## config.mk

```make
export PLATFORM = ihp-sg13g2
export DESIGN_NAME = seg7_scan
export DESIGN_NICKNAME = d
export VERILOG_FILES = /design/src/rtl/seg7_scan.sv
export SDC_FILE = /design/constraint.sdc
export NUM_CORES = 1
export LEC_CHECK = 0
export BUFFER_PORTS_ARGS = -buffer_cell sg13g2_buf_2
export CAP_MARGIN = 20
export CORE_ASPECT_RATIO = 1.2
export CORE_MARGIN = 22
export CORE_UTILIZATION = 58
export DETAILED_ROUTE_END_ITERATION = 7
export GPL_ROUTABILITY_DRIVEN = 0
export HOLD_SLACK_MARGIN = 0.08
export PLACE_DENSITY = 0.88
export SLEW_MARGIN = 40
export SYNTH_ARGS = -nofsm -noshare
export SYNTH_HDL_FRONTEND = slang
export SYNTH_SLANG_ARGS = --single-unit
```

## constraint.sdc

```tcl
create_clock -name clkin -period 2.2 [get_ports clkin]
set_clock_uncertainty 0.15 [all_clocks]
set_input_delay 0.22 -clock clkin [delete_from_list [all_inputs] [get_ports clkin]]
set_output_delay 0.22 -clock clkin [all_outputs]
set_load 0.05 [all_outputs]
```

## src/rtl/seg7_scan.sv

```systemverilog
// Multiplexed hex display driver: one digit lit per scan strobe, frame-coherent snapshot.
// Optional leading-zero blanking when the LZB_EN macro is defined.
module seg7_scan #(
    parameter int NDIG = 4
) (
    input  logic              clkin,
    input  logic              rst,
    input  logic              tick,
    input  logic [4*NDIG-1:0] data,
    input  logic [NDIG-1:0]   dp_in,
    output logic [NDIG-1:0]   an,
    output logic [6:0]        seg,
    output logic              dp
);

    localparam int IDX_W = (NDIG > 1) ? $clog2(NDIG) : 1;
    localparam logic [IDX_W-1:0] LAST_IDX = IDX_W'(NDIG - 1);
    localparam logic [6:0] SEG_DARK = 7'h7F;

    logic [IDX_W-1:0]  idx_q, idx_d;
    logic [4*NDIG-1:0] shadow_data_q, shadow_data_d;
    logic [NDIG-1:0]   shadow_dp_q, shadow_dp_d;
    logic [NDIG-1:0]   an_q, an_d;
    logic [6:0]        seg_q, seg_d;
    logic              dp_q, dp_d;

    logic              wrap;
    logic [IDX_W-1:0]  nxt_idx;
    logic [3:0]        digit_val;
    logic              digit_dp;
    logic              digit_blank;
    logic [NDIG-1:0]   blank_mask;

    function automatic logic [6:0] hex_to_seg(input logic [3:0] v);
        logic [6:0] s;
        case (v)
            4'h0: s = 7'h40;
            4'h1: s = 7'h79;
            4'h2: s = 7'h24;
            4'h3: s = 7'h30;
            4'h4: s = 7'h19;
            4'h5: s = 7'h12;
            4'h6: s = 7'h02;
            4'h7: s = 7'h78;
            4'h8: s = 7'h00;
            4'h9: s = 7'h10;
            4'hA: s = 7'h08;
            4'hB: s = 7'h03;
            4'hC: s = 7'h46;
            4'hD: s = 7'h21;
            4'hE: s = 7'h06;
            default: s = 7'h0E;
        endcase
        return s;
    endfunction

    function automatic logic [3:0] pick_nibble(input logic [4*NDIG-1:0] word,
                                               input logic [IDX_W-1:0] sel);
        logic [3:0] r;
        r = 4'h0;
        for (int i = 0; i < NDIG; i++) begin
            if (sel == IDX_W'(i)) r = word[4*i +: 4];
        end
        return r;
    endfunction

    function automatic logic pick_bit(input logic [NDIG-1:0] vec,
                                      input logic [IDX_W-1:0] sel);
        logic r;
        r = 1'b0;
        for (int i = 0; i < NDIG; i++) begin
            if (sel == IDX_W'(i)) r = vec[i];
        end
        return r;
    endfunction

    // Bit i set when digit i and every digit above it in the word are zero; digit 0 never set.
    function automatic logic [NDIG-1:0] lead_zero_mask(input logic [4*NDIG-1:0] word);
        logic [NDIG-1:0] m;
        m = '0;
        m[NDIG-1] = (word[4*(NDIG-1) +: 4] == 4'h0);
        for (int i = NDIG - 2; i >= 1; i--) begin
            m[i] = m[i+1] & (word[4*i +: 4] == 4'h0);
        end
        m[0] = 1'b0;
        return m;
    endfunction

`ifdef LZB_EN
    assign blank_mask = lead_zero_mask(shadow_data_q);
`else
    assign blank_mask = '0;
`endif

    always_comb begin
        idx_d         = idx_q;
        shadow_data_d = shadow_data_q;
        shadow_dp_d   = shadow_dp_q;
        an_d          = an_q;
        seg_d         = seg_q;
        dp_d          = dp_q;

        wrap    = (idx_q == LAST_IDX);
        nxt_idx = wrap ? '0 : idx_q + IDX_W'(1);

        // Digit 0 bypasses the shadow so it shows the same data the shadow captures now.
        digit_val   = wrap ? data[3:0] : pick_nibble(shadow_data_q, nxt_idx);
        digit_dp    = wrap ? dp_in[0]  : pick_bit(shadow_dp_q, nxt_idx);
        digit_blank = pick_bit(blank_mask, nxt_idx);

        if (tick) begin
            idx_d = nxt_idx;
            if (wrap) begin
                shadow_data_d = data;
                shadow_dp_d   = dp_in;
            end
            an_d  = ~(NDIG'(1) << nxt_idx);
            seg_d = digit_blank ? SEG_DARK : hex_to_seg(digit_val);
            dp_d  = ~digit_dp;
        end
    end

    always_ff @(posedge clkin) begin
        if (rst) begin
            idx_q         <= LAST_IDX;
            shadow_data_q <= '0;
            shadow_dp_q   <= '0;
            an_q          <= '1;
            seg_q         <= SEG_DARK;
            dp_q          <= 1'b1;
        end else begin
            idx_q         <= idx_d;
            shadow_data_q <= shadow_data_d;
            shadow_dp_q   <= shadow_dp_d;
            an_q          <= an_d;
            seg_q         <= seg_d;
            dp_q          <= dp_d;
        end
    end

    assign an  = an_q;
    assign seg = seg_q;
    assign dp  = dp_q;

endmodule

```

==> results of run 1 <==
-- critical path, cell delays in order, from the launching register on --
cell and delay (ps):
dfrbpq_1 310, buf_1 190, nand3_1 320, buf_1 220, nand2_1 80, a21oi_1 80
dlygate4sd3_1 380
-- how the worst max path moves through the flow --
stage | end | slack, ps
finish | shadow_data_q[12]$_SDFFE_PP0P_ | 350
floorplan | seg[3]$_SDFFE_PP1P_ | 860
detailed placement | seg[0]$_SDFFE_PP1P_ | 720
global placement | seg[3]$_SDFFE_PP1P_ | 790
CTS | shadow_data_q[10]$_SDFFE_PP0P_ | 420
global route | shadow_data_q[6]$_SDFFE_PP0P_ | 250
-- cells in the final DEF (no fill, tap or decap), types with 5 or more instances in the layout --
| cell | count |
|---|---|
| a21oi_1 | 25 |
| o21ai_1 | 10 |
| nor3_1 | 7 |
| nor2b_1 | 5 |
| inv_1 | 11 |
| dlygate4sd3_1 | 19 |
| dfrbpq_1 | 29 |
| buf_1 | 11 |
| tiehi | 29 |
| nand2_1 | 39 |
| buf_2 | 34 |
| buf_4 | 9 |
| nor2_1 | 7 |
-- kinds of logic (layout without fill, tap and decap cells) --
| kind of cell | Yosys count | after routing | share of synthesized area, % |
|---|---|---|---|
| AO/OA/AOI/OAI | 42 | 42 | 14.6 |
| other | 1 | 29 | 0.259 |
| multiplexers | 4 | 4 | 5.44 |
| XOR/XNOR | 1 | 1 | 0.518 |
| flip-flops | 29 | 29 | 50.7 |
| buffers and inverters | 21 | 85 | 7.71 |
| AND/OR/NAND/NOR | 71 | 71 | 20.7 |
-- synthesized netlist by cell type --
library cell	instances	share of area, %
a21o_1	2	0.91
a21oi_1	25	8.1
a221oi_1	3	1.6
a22oi_1	2	0.78
and2_1	1	0.32
and3_1	1	0.45
buf_1	6	1.6
buf_16	1	1.6
buf_2	1	0.32
buf_4	2	1.0
buf_8	1	0.84
dfrbpq_1	29	51
dlygate4sd1_1	1	0.52
inv_1	8	1.6
inv_2	1	0.26
mux4_1	4	5.4
nand2_1	39	10
nand2b_1	4	1.3
nand2b_2	2	1.0
nand3_1	2	0.65
nand3b_1	1	0.45
nor2_1	7	1.8
nor2b_1	5	1.6
nor3_1	7	2.3
nor4_1	1	0.39
o21ai_1	10	3.2
or2_1	1	0.32
tiehi	1	0.26
xnor2_1	1	0.52
-- timing repair --
action | CTS | global route
setup buffers | 0 | 0
hold endpoints to repair | 15 | 0
hold buffers | 19 | 0
-- sequential cells by signal, indices dropped and copies added (netlist names) --
name           flops
shadow_data_q     12
an                 4
idx_q              2
dp                 1
shadow_dp_q        3
seg                7
-- per-stage QoR --
| stage | area, sq um | util (%) | instances |
|---|---|---|---|
| 2_1_floorplan | 3000 | - | 197 |
| 3_3_place_gp | 3230 | 71.4 | 230 |
| 3_5_place_dp | 3230 | 71.4 | 230 |
| 4_1_cts | 3680 | 81.6 | 261 |
| 5_1_grt | 3680 | 81.6 | 261 |
| 6_report | 3680 | 81.6 | 261 |
-- cell type report --
type	instances	area share [%]
timing repair buffer	64	19.0
inverter	9	1.38
clock inverter	3	0.443
tie	29	5.71
multi-input combinational	118	31.4
sequential	29	38.6
clock buffer	9	3.55
-- metal layers --
layer | vias to the layer above | track usage (%)
Metal1 | 752 | -
Metal2 | 657 | 20.5
Metal3 | 68 | 8.62
Metal4 | 0 | 0.573
Metal5 | - | 0
-- power by group through the flow --
stage	clock [mW]	sequential [mW]	combinational [mW]
global route	0.307	0.762	0.248
finish	0.280	0.761	0.228
global placement	0	0.764	0.194
CTS	0.285	0.760	0.224
detailed placement	0	0.766	0.201
floorplan	0	0.792	0.133
==> run metrics, run 1 <==
Setup CP Type reg -> reg; Mapped Area 2800 sq um; Gate power share 18.0%; core area 4520 sq um; port bufs 34; antenna violations before repair 0; P_leak 81.4 nW; Final HPWL DP 4380 microns; reg2reg end shadow_data_q[12]$_SDFFE_PP0P_; Layout fillers 161; CTS Buf Count 9; # setup viols final 0; Worst Tran Pin Value 328 ps; n_diodes 0; grt total ovfl 0; multi-input gate area in the final layout 1160 sq um; flops & latches, synth 29; WL Metal3 2110 microns; area added between synthesis and finish 31.6%; DRT antenna net count 0; H-Tree Level Count 3; vias 1477; DRC Markers 0; Worst setup startpoint idx_q[0]$_SDFFE_PP1P_; Tmin final 1850 ps; total area of sequential cells 1420 sq um; Slew Viols, Final 0; I/O pins 35; clock group share of total power 22.1%; Max Root-Sink Buffers 2; Metal2 WL 3450 microns; largest net degree at the start of global routing 9; CTS tree done; first-pass GRT wire length 9480 microns; sequential share of power 59.9%; Pwr Density 345 nW/um^2; per-cell routed wire length 23.2 microns; setup TNS 0 ps; synth warn 1; Nets 283; maximum vdd ir drop 12.8 mV; Maximum Capacitance Violations 0; CP required 2140 ps; hold path endpoint dp$_SDFFE_PP1P_; CP max FO 8; Sw Ratio 21.7%; Tcrit/Tclk final 84.3%; first-pass detailed-route iteration total 4; Die H 120 microns; Synth Area per Inst 16.6 sq um; vias per inst 5.66; outcome finished, final reports clean; register area share after synthesis 50.7%; FF-to-FF setup slack 350 ps; post-CTS sizing 0; max-fanout violation count 0; HP Class in -> reg; Slew HR 86.9%; post-place setup slack 718 ps; overall global routing resource usage 7.03%; NetSw 275 uW; share of cells above drive strength 1 17.6%; RR Startpoint idx_q[0]$_SDFFE_PP1P_; Crit. End Element register; fin worst setup slack 346 ps; vias in the first global route 1434; drt initial violations 102; Arrival @ worst endpoint 1800 ps; HP Start dp_in[0]; Tot Pwr 1.27 mW; FMAX 0.539 GHz; Netlist cell types 29; Rows 19; FF-to-FF path depth 6; starting density of the core 62.0%; top metal layer carrying routed signals Metal4; # clock sinks 29; CTS clk-pin slew, worst paths 40 ps; CTS root buffer buf_4; internal power 994 uW; Fin. Hold Viols 0; Hold Crit Depth 4; die width 107 microns; tap cells 0; Metal4 routed WL 492 microns; worst hold margin 114 ps; die footprint 12900 sq um; RSZ-0062 raised after global routing false; CP Launch Type register; WL final 6050 microns; worst skew pair latency 210 ps; Syn Inst Count 169
Note: power is estimated with default switching activity, not from simulation.
==> run 2: changes to the inputs <==
--- a/config.mk
+++ b/config.mk
@@ -5,15 +5,16 @@
 export SDC_FILE = /design/constraint.sdc
 export NUM_CORES = 1
 export LEC_CHECK = 0
+export ABC_AREA = 1
 export BUFFER_PORTS_ARGS = -buffer_cell sg13g2_buf_2
 export CAP_MARGIN = 20
 export CORE_ASPECT_RATIO = 1.2
 export CORE_MARGIN = 22
-export CORE_UTILIZATION = 58
+export CORE_UTILIZATION = 54
 export DETAILED_ROUTE_END_ITERATION = 7
 export GPL_ROUTABILITY_DRIVEN = 0
 export HOLD_SLACK_MARGIN = 0.08
-export PLACE_DENSITY = 0.88
+export PLACE_DENSITY = 0.82
 export SLEW_MARGIN = 40
 export SYNTH_ARGS = -nofsm -noshare
 export SYNTH_HDL_FRONTEND = slang
==> constraint.sdc (replaced) <==
create_clock -name clkin -period 1.8 [get_ports clkin]
set_clock_uncertainty 0.15 [all_clocks]
set_input_delay 0.18 -clock clkin [delete_from_list [all_inputs] [get_ports clkin]]
set_output_delay 0.18 -clock clkin [all_outputs]
set_load 0.05 [all_outputs]
==> run 2 against run 1 <==
Net effect: worst hold slack improved by 72 ps; synthesized area increased by 4.1%; core utilization decreased by 8.6 points; critical path depth increased by 5; fmax increased by 25%; non-clock buffer count increased by 2; first-iteration DRC count increased by 13%; combinational power increased by 27%; clock power increased by 19%; sequential power increased by 23%; worst setup slack got worse by 28 ps; count of clock-buffer cells in the layout unchanged; highest routed layer unchanged.
==> run metrics, run 2 <==
DP Cell Count 274 (was 230); synth warn 1 (unchanged); post-place setup slack 336 ps (was 718 ps); share of cells above drive strength 1 18.4% (was 17.6%); CP Cell Sequence buf_1 > nand2_1 > nand2_1 > nand2_1 > a21oi_2 > nand2_2 > nand2_1 > nand3_1 > nand2_1 > nand2_1 > nand2_1 (was buf_1 > nand3_1 > buf_1 > nand2_1 > a21oi_1 > dlygate4sd3_1); area added between synthesis and finish 32.6% (was 31.6%); Die H 124 microns (was 120 microns); sequential share of power 60.1% (was 59.9%); final std cells w/o fill 304 (was 261); CTS tree done (unchanged); # clock sinks 29 (unchanged); CP Launch Type register (unchanged); H-Tree Level Count 3 (unchanged); Nets 326 (was 283); Pwr Density 404 nW/um^2 (was 345 nW/um^2); CTS root buffer buf_4 (unchanged); max FFs per register 12 (unchanged); per-cell routed wire length 18.7 microns (was 23.2 microns); Setup crit end seg[3]$_SDFFE_PP1P_ (was shadow_data_q[12]$_SDFFE_PP0P_); Worst Tran Pin Value 173 ps (was 328 ps); Biggest register shadow_data_q (unchanged); Layout fillers 256 (was 161); largest net degree at the start of global routing 9 (unchanged); CP max FO 7 (was 8); Tcrit/Tclk final 82.4% (was 84.3%); maximum vdd ir drop 3.79 mV (was 12.8 mV); core area 5300 sq um (was 4520 sq um); Final HPWL DP 4300 microns (was 4380 microns); max-fanout violation count 0 (unchanged); first-pass detailed-route iteration total 4 (unchanged); fin worst setup slack 317 ps (was 346 ps); Worst path slowest cell dfrbpq_1 (was dlygate4sd3_1); first-pass GRT wire length 9310 microns (was 9480 microns); worst skew pair latency 210 ps (about the same); Tmin final 1480 ps (was 1850 ps); most common cell in the synthesized netlist nand2_1 (unchanged); Fin. Hold Viols 0 (unchanged); most area-consuming cells after synthesis dfrbpq_1 (49%), nand2_1 (11%), a21oi_1 (9.0%), o21ai_1 (8.1%), nand3_1 (5.3%) (was dfrbpq_1 (51%), nand2_1 (10%), a21oi_1 (8.1%), mux4_1 (5.4%), o21ai_1 (3.2%)); setup repair bufs after CTS 0 (unchanged); Tot Pwr 1.56 mW (was 1.27 mW); flops & latches, synth 29 (unchanged); Mapped Area 2910 sq um (was 2800 sq um); Syn Inst Count 207 (was 169); RR Startpoint idx_q[0]$_SDFFE_PP1P_ (unchanged); die footprint 13800 sq um (was 12900 sq um); most frequent cells in the layout nand2_1 (43), buf_2 (34), a21oi_1 (29), dfrbpq_1 (29), tiehi (29) (was nand2_1 (39), buf_2 (34), dfrbpq_1 (29), tiehi (29), a21oi_1 (25)); vias per inst 5.13 (was 5.66); setup TNS 0 ps (unchanged); Arrival @ worst endpoint 1430 ps (was 1800 ps); Max Root-Sink Buffers 2 (unchanged); Setup CP Type reg -> reg (unchanged); CTS Buf Count 9 (unchanged); RSZ-0062 raised after global routing false (unchanged); biggest area consumer among synthesized cells dfrbpq_1 (unchanged); Slew HR 93.1% (was 86.9%); DRT antenna net count 0 (unchanged); Synth Area per Inst 14.1 sq um (was 16.6 sq um); drt initial violations 115 (was 102); Sw Ratio 22.3% (was 21.7%); crit-path max cell delay 260 ps (was 380 ps); worst hold margin 187 ps (was 114 ps); HP Class reg -> reg (was in -> reg); P_leak 110 nW (was 81.4 nW); total area of sequential cells 1420 sq um (unchanged); WL final 5690 microns (was 6050 microns); FF-to-FF path depth 11 (was 6); post-CTS sizing 0 (unchanged); CTS clk-pin slew, worst paths 30 ps (was 40 ps); Rows 21 (was 19); vias in the first global route 1555 (was 1434); Slew Viols, Final 0 (unchanged); Gate power share 18.5% (was 18.0%); register area share after synthesis 48.8% (was 50.7%); internal power 1.21 mW (was 994 uW); # setup viols final 0 (unchanged); Yosys top cell area share 48.8% (was 50.7%); I/O pins 35 (unchanged); multi-input gate area in the final layout 1240 sq um (was 1160 sq um); FMAX 0.674 GHz (was 0.539 GHz); Netlist cell types 21 (was 29); critical path's most frequent cell nand2_1 (was buf_1); most frequent cells after synthesis nand2_1 (43), a21oi_1 (29), dfrbpq_1 (29) (was nand2_1 (39), dfrbpq_1 (29), a21oi_1 (25)); grt total ovfl 0 (unchanged); reg2reg end seg[3]$_SDFFE_PP1P_ (was shadow_data_q[12]$_SDFFE_PP0P_); most common cell after layout, fill and taps aside nand2_1 (unchanged); Worst setup startpoint idx_q[0]$_SDFFE_PP1P_ (unchanged); antenna violations before repair 0 (unchanged); FF-to-FF setup slack 320 ps (was 350 ps); CP required 1750 ps (was 2140 ps); clock group share of total power 21.4% (was 22.1%); starting density of the core 55.0% (was 62.0%); vias 1560 (was 1477); overall global routing resource usage 6.30% (was 7.03%); Synth Flop Type dfrbpq_1 (unchanged); Crit. End Element register (unchanged); tap cells 0 (unchanged); n_diodes 0 (unchanged); NetSw 348 uW (was 275 uW); DRC Markers 0 (unchanged); die width 111 microns (was 107 microns); port bufs 34 (unchanged); Maximum Capacitance Violations 0 (unchanged); outcome finished, final reports clean (unchanged)
==> run 2: changes by cell type after synthesis, moves of 5 or more <==
cell     previous run  this run
inv_1               8        25
nand2_2             0         5
nand3_1             2        17
nor3_1              7         2
o21ai_1            10        26
==> run 2: stage by stage <==
stage | area (sq um) | utilization (%)
after global placement | 3420 | 64.6
final | 3860 | 73.0
after floorplan | 3120 | -
after global routing | 3860 | 73.0
after detailed placement | 3420 | 64.6
after CTS | 3860 | 73.0
==> run 2: worst min-delay path by stage <==
| stage | from | end | slack (ps) | cells after the start |
|---|---|---|---|---|
| 3_3_place_gp | an[0]$_SDFFE_PP1P_ | an[0]$_SDFFE_PP1P_ | 170 | 2 |
| 2_1_floorplan | data[14] | shadow_data_q[14]$_SDFFE_PP0P_ | 130 | 2 |
| 4_1_cts | seg[0]$_SDFFE_PP1P_ | seg[0]$_SDFFE_PP1P_ | 190 | 2 |
| 6_report | seg[0]$_SDFFE_PP1P_ | seg[0]$_SDFFE_PP1P_ | 190 | 2 |
| 5_1_grt | seg[1]$_SDFFE_PP1P_ | seg[1]$_SDFFE_PP1P_ | 210 | 2 |
| 3_5_place_dp | seg[1]$_SDFFE_PP1P_ | seg[1]$_SDFFE_PP1P_ | 180 | 2 |
==> run 2: kinds of logic (layout without fill, tap and decap cells) <==
group / Yosys count / in the layout / share of synthesized area [%]
compound gates: 59 / 59 / 19.0
buf+inv: 35 / 104 / 8.59
other cells: 1 / 29 / 0.249
flops: 29 / 29 / 48.8
simple gates: 83 / 83 / 23.4
==> run 2: final cells by class <==
class                           instances  share of cell area (%)
Multi-Input combinational cell        142                    32.0
Tie cell                               29                    5.45
Inverter                               26                    3.80
Sequential cell                        29                    36.8
Clock inverter                          3                   0.423
Clock buffer                            9                    3.38
Timing Repair Buffer                   66                    18.2
==> run 2: what timing repair did <==
action / 4_1_cts / 5_1_grt
hold buffers: 18 / 0
endpoints found under the hold margin: 21 / 0
setup endpoints to repair: 0 / 0
==> run 2: routing by layer <==
layer	part of all wire, %	wire length [microns]	global-route usage [%]
Metal5	0	0	0
Metal4	4.0	228	0.279
Metal3	36	2060	8.10
Metal2	60	3400	18.2
==> run 2: critical path, delay by kind of cell (launching register included) <==
| kind | cells | cell delay (ps) |
|---|---|---|
| and+or+nand+nor | 9 | 630 |
| DFF | 1 | 260 |
| AOI/OAI and AO/OA | 1 | 140 |
| buffers and inverters | 1 | 180 |
==> run 2: power groups by stage <==
stage          combinational (mW)  clock (mW)  sequential [mW]
2_1_floorplan               0.157           0            0.981
5_1_grt                     0.321       0.372            0.944
4_1_cts                     0.288       0.344            0.940
3_5_place_dp                0.263           0            0.947
6_report                    0.289       0.334            0.939
3_3_place_gp                0.258           0            0.946
==> run 3: changes to the inputs <==
--- a/config.mk
+++ b/config.mk
@@ -5,16 +5,16 @@
 export SDC_FILE = /design/constraint.sdc
 export NUM_CORES = 1
 export LEC_CHECK = 0
-export ABC_AREA = 1
+export ABC_AREA = 0
 export BUFFER_PORTS_ARGS = -buffer_cell sg13g2_buf_2
 export CAP_MARGIN = 20
 export CORE_ASPECT_RATIO = 1.2
 export CORE_MARGIN = 22
-export CORE_UTILIZATION = 54
+export CORE_UTILIZATION = 49
 export DETAILED_ROUTE_END_ITERATION = 7
 export GPL_ROUTABILITY_DRIVEN = 0
 export HOLD_SLACK_MARGIN = 0.08
-export PLACE_DENSITY = 0.82
+export PLACE_DENSITY = 0.79
 export SLEW_MARGIN = 40
 export SYNTH_ARGS = -nofsm -noshare
 export SYNTH_HDL_FRONTEND = slang
==> constraint.sdc (replaced) <==
create_clock -name clkin -period 1.2 [get_ports clkin]
set_clock_uncertainty 0.15 [all_clocks]
set_input_delay 0.12 -clock clkin [delete_from_list [all_inputs] [get_ports clkin]]
set_output_delay 0.12 -clock clkin [all_outputs]
set_load 0.05 [all_outputs]
==> run 3 against run 2 <==
Net effect: the run now ends with negative setup slack unresolved; non-clock buffer count increased by 22; first-iteration DRC count decreased by 43%; clock power is 69% higher; worst hold slack worse by 56 ps; via count is 4.4% lower; critical endpoint is now seg[1]$_SDFFE_PP1P_; sequential share of layout area down 1.0 points; register-to-register slack lost 450 ps.
==> run metrics, run 3 (same netlist as run 1, synthesis figures left out) <==
total area of sequential cells 1420 sq um (about the same); Worst path slowest cell mux4_1 (was dfrbpq_1); first-pass detailed-route iteration total 4 (unchanged); # clock sinks 29 (unchanged); tap cells 0 (unchanged); Worst Tran Pin Value 163 ps (was 173 ps); Rows 21 (unchanged); antenna violations before repair 0 (unchanged); core area 5450 sq um (was 5300 sq um); Nets 307 (was 326); Critical path buffers and inverters 1 (unchanged); vias 1491 (was 1560); CP max FO 5 (was 7); Slew Viols, Final 0 (unchanged); Metal2 WL 3580 microns (was 3400 microns); CTS Buf Count 9 (unchanged); multi-input gate area in the final layout 1180 sq um (was 1240 sq um); CTS clk-pin slew, worst paths 40 ps (was 30 ps); DRT antenna net count 0 (unchanged); grt total ovfl 0 (unchanged); max FFs per register 12 (unchanged); share of cells above drive strength 1 22.8% (was 18.4%); port bufs 34 (unchanged); maximum vdd ir drop 8.95 mV (was 3.79 mV); Pwr Density 614 nW/um^2 (was 404 nW/um^2); post-route cell area 3980 sq um (was 3860 sq um); FMAX 0.750 GHz (was 0.674 GHz); crit-path max cell delay 280 ps (was 260 ps); Fin. Hold Viols 0 (unchanged); dpl cell area 3380 sq um (was 3420 sq um); H-Tree Level Count 3 (unchanged); Maximum Capacitance Violations 0 (unchanged); drt initial violations 66 (was 115); Tot Pwr 2.44 mW (was 1.56 mW); I/O pins 35 (unchanged); Final HPWL DP 4350 microns (was 4300 microns); CP top delay family multiplexers (was simple AND/OR/NAND/NOR gates); RSZ-0062 raised after global routing true (was false); die width 113 microns (was 111 microns); Die H 127 microns (was 124 microns); DRC Markers 0 (unchanged); CTS root buffer buf_4 (unchanged); vias in the first global route 1554 (was 1555); n_diodes 0 (unchanged); CP Cell Sequence buf_2 > mux4_1 > nand2b_2 > o21ai_1 > a221oi_1 > a21oi_1 (was buf_1 > nand2_1 > nand2_1 > nand2_1 > a21oi_2 > nand2_2 > nand2_1 > nand3_1 > nand2_1 > nand2_1 > nand2_1); area added between synthesis and finish 42.3% (was 32.6%); worst skew pair latency 220 ps (was 210 ps); Arrival @ worst endpoint 1280 ps (was 1430 ps); max-fanout violation count 0 (unchanged); largest net degree at the start of global routing 9 (unchanged); failing checks negative setup slack; CTS tree done (unchanged); outcome finished, violations left (was finished, final reports clean); vias per inst 5.16 (was 5.13); Setup CP Type reg -> reg (unchanged); Max Root-Sink Buffers 2 (unchanged); most common cell after layout, fill and taps aside buf_2 (was nand2_1); fin worst setup slack -133 ps (was 317 ps); P_leak 113 nW (was 110 nW); Metal4 routed WL 178 microns (was 228 microns); CP required 1150 ps (was 1750 ps); per-cell routed wire length 20.9 microns (was 18.7 microns); starting density of the core 51.4% (was 55.0%); # setup viols final 7 (was 0); die footprint 14300 sq um (was 13800 sq um); WL Metal3 2300 microns (was 2060 microns); overall global routing resource usage 6.26% (was 6.30%); Biggest register shadow_data_q (unchanged); Tcrit/Tclk final 111% (was 82.4%); Layout fillers 274 (was 256); Crit. End Element register (unchanged); Tmin final 1330 ps (was 1480 ps); most frequent cells in the layout buf_2 (44), nand2_1 (39), tiehi (29) (was nand2_1 (43), buf_2 (34), a21oi_1 (29), dfrbpq_1 (29), tiehi (29)); Slew HR 93.5% (was 93.1%); first-pass GRT wire length 9560 microns (was 9310 microns); CP Launch Type register (unchanged); HP Class in -> reg (was reg -> reg); WL final 6050 microns (was 5690 microns)
## run 3: timing repair
item,4_1_cts,5_1_grt
endpoints found under the hold margin,23,0
setup endpoints to repair,7,9
setup buffers,4,2
resized for setup,0,9
hold buffers,20,0
gates cloned,0,0
pin swaps,0,2
## run 3: final timing paths
path / from / endpoint / slack (ps) / cells past startpoint
worst max-delay path: idx_q[0]$_SDFFE_PP1P_ / seg[1]$_SDFFE_PP1P_ / -130 / 6
worst min-delay path: tick / an[3]$_SDFFE_PP1P_ / 130 / 5
worst max register to register: idx_q[0]$_SDFFE_PP1P_ / seg[1]$_SDFFE_PP1P_ / -130 / 6
worst min register to register: seg[2]$_SDFFE_PP1P_ / seg[2]$_SDFFE_PP1P_ / 140 / 2
## run 3: power breakdown
group,total (mW),switching (mW),internal (mW)
sequential,1.39,0.0301,1.36
clock,0.563,0.244,0.318
combinational,0.490,0.256,0.234
## run 3: worst register-to-register path: stages, from the launching register on
cell and delay (ps):
dfrbpq_2 240, buf_2 110, mux4_1 280, nand2b_2 160, o21ai_1 100, a221oi_1 100, a21oi_1 70
## run 3: routing by layer
layer   share of wire (%)  up-vias  global-route usage, %
Metal3                 38       32                   9.01
Metal1                  -      804                      -
Metal4                2.9        0                  0.169
Metal5                  0        -                      0
Metal2                 59      655                   16.9
## run 3: metrics by stage
step / setup TNS [ps] / setup WS (ps) / utilization, % / instances / hold slack (ps)
2_1_floorplan: -90.9 / -90.9 / - / 197 / 75.8
3_3_place_gp: -102 / -29.4 / 62.1 / 247 / 127
3_5_place_dp: -411 / -81.7 / 62.1 / 247 / 132
4_1_cts: -452 / -82.3 / 71.9 / 287 / 102
5_1_grt: -1100 / -181 / 73.1 / 289 / 129
6_report: -693 / -133 / 73.1 / 289 / 130
## run 3: cell type report
cell class              instances  area share [%]
flip-flops and latches         29            35.8
multi-input cells             118            29.7
repair buffers                 88            23.6
tie cells                      29            5.28
clock buffers                  13            4.01
inverters                       9            1.28
clock inverters                 3           0.410
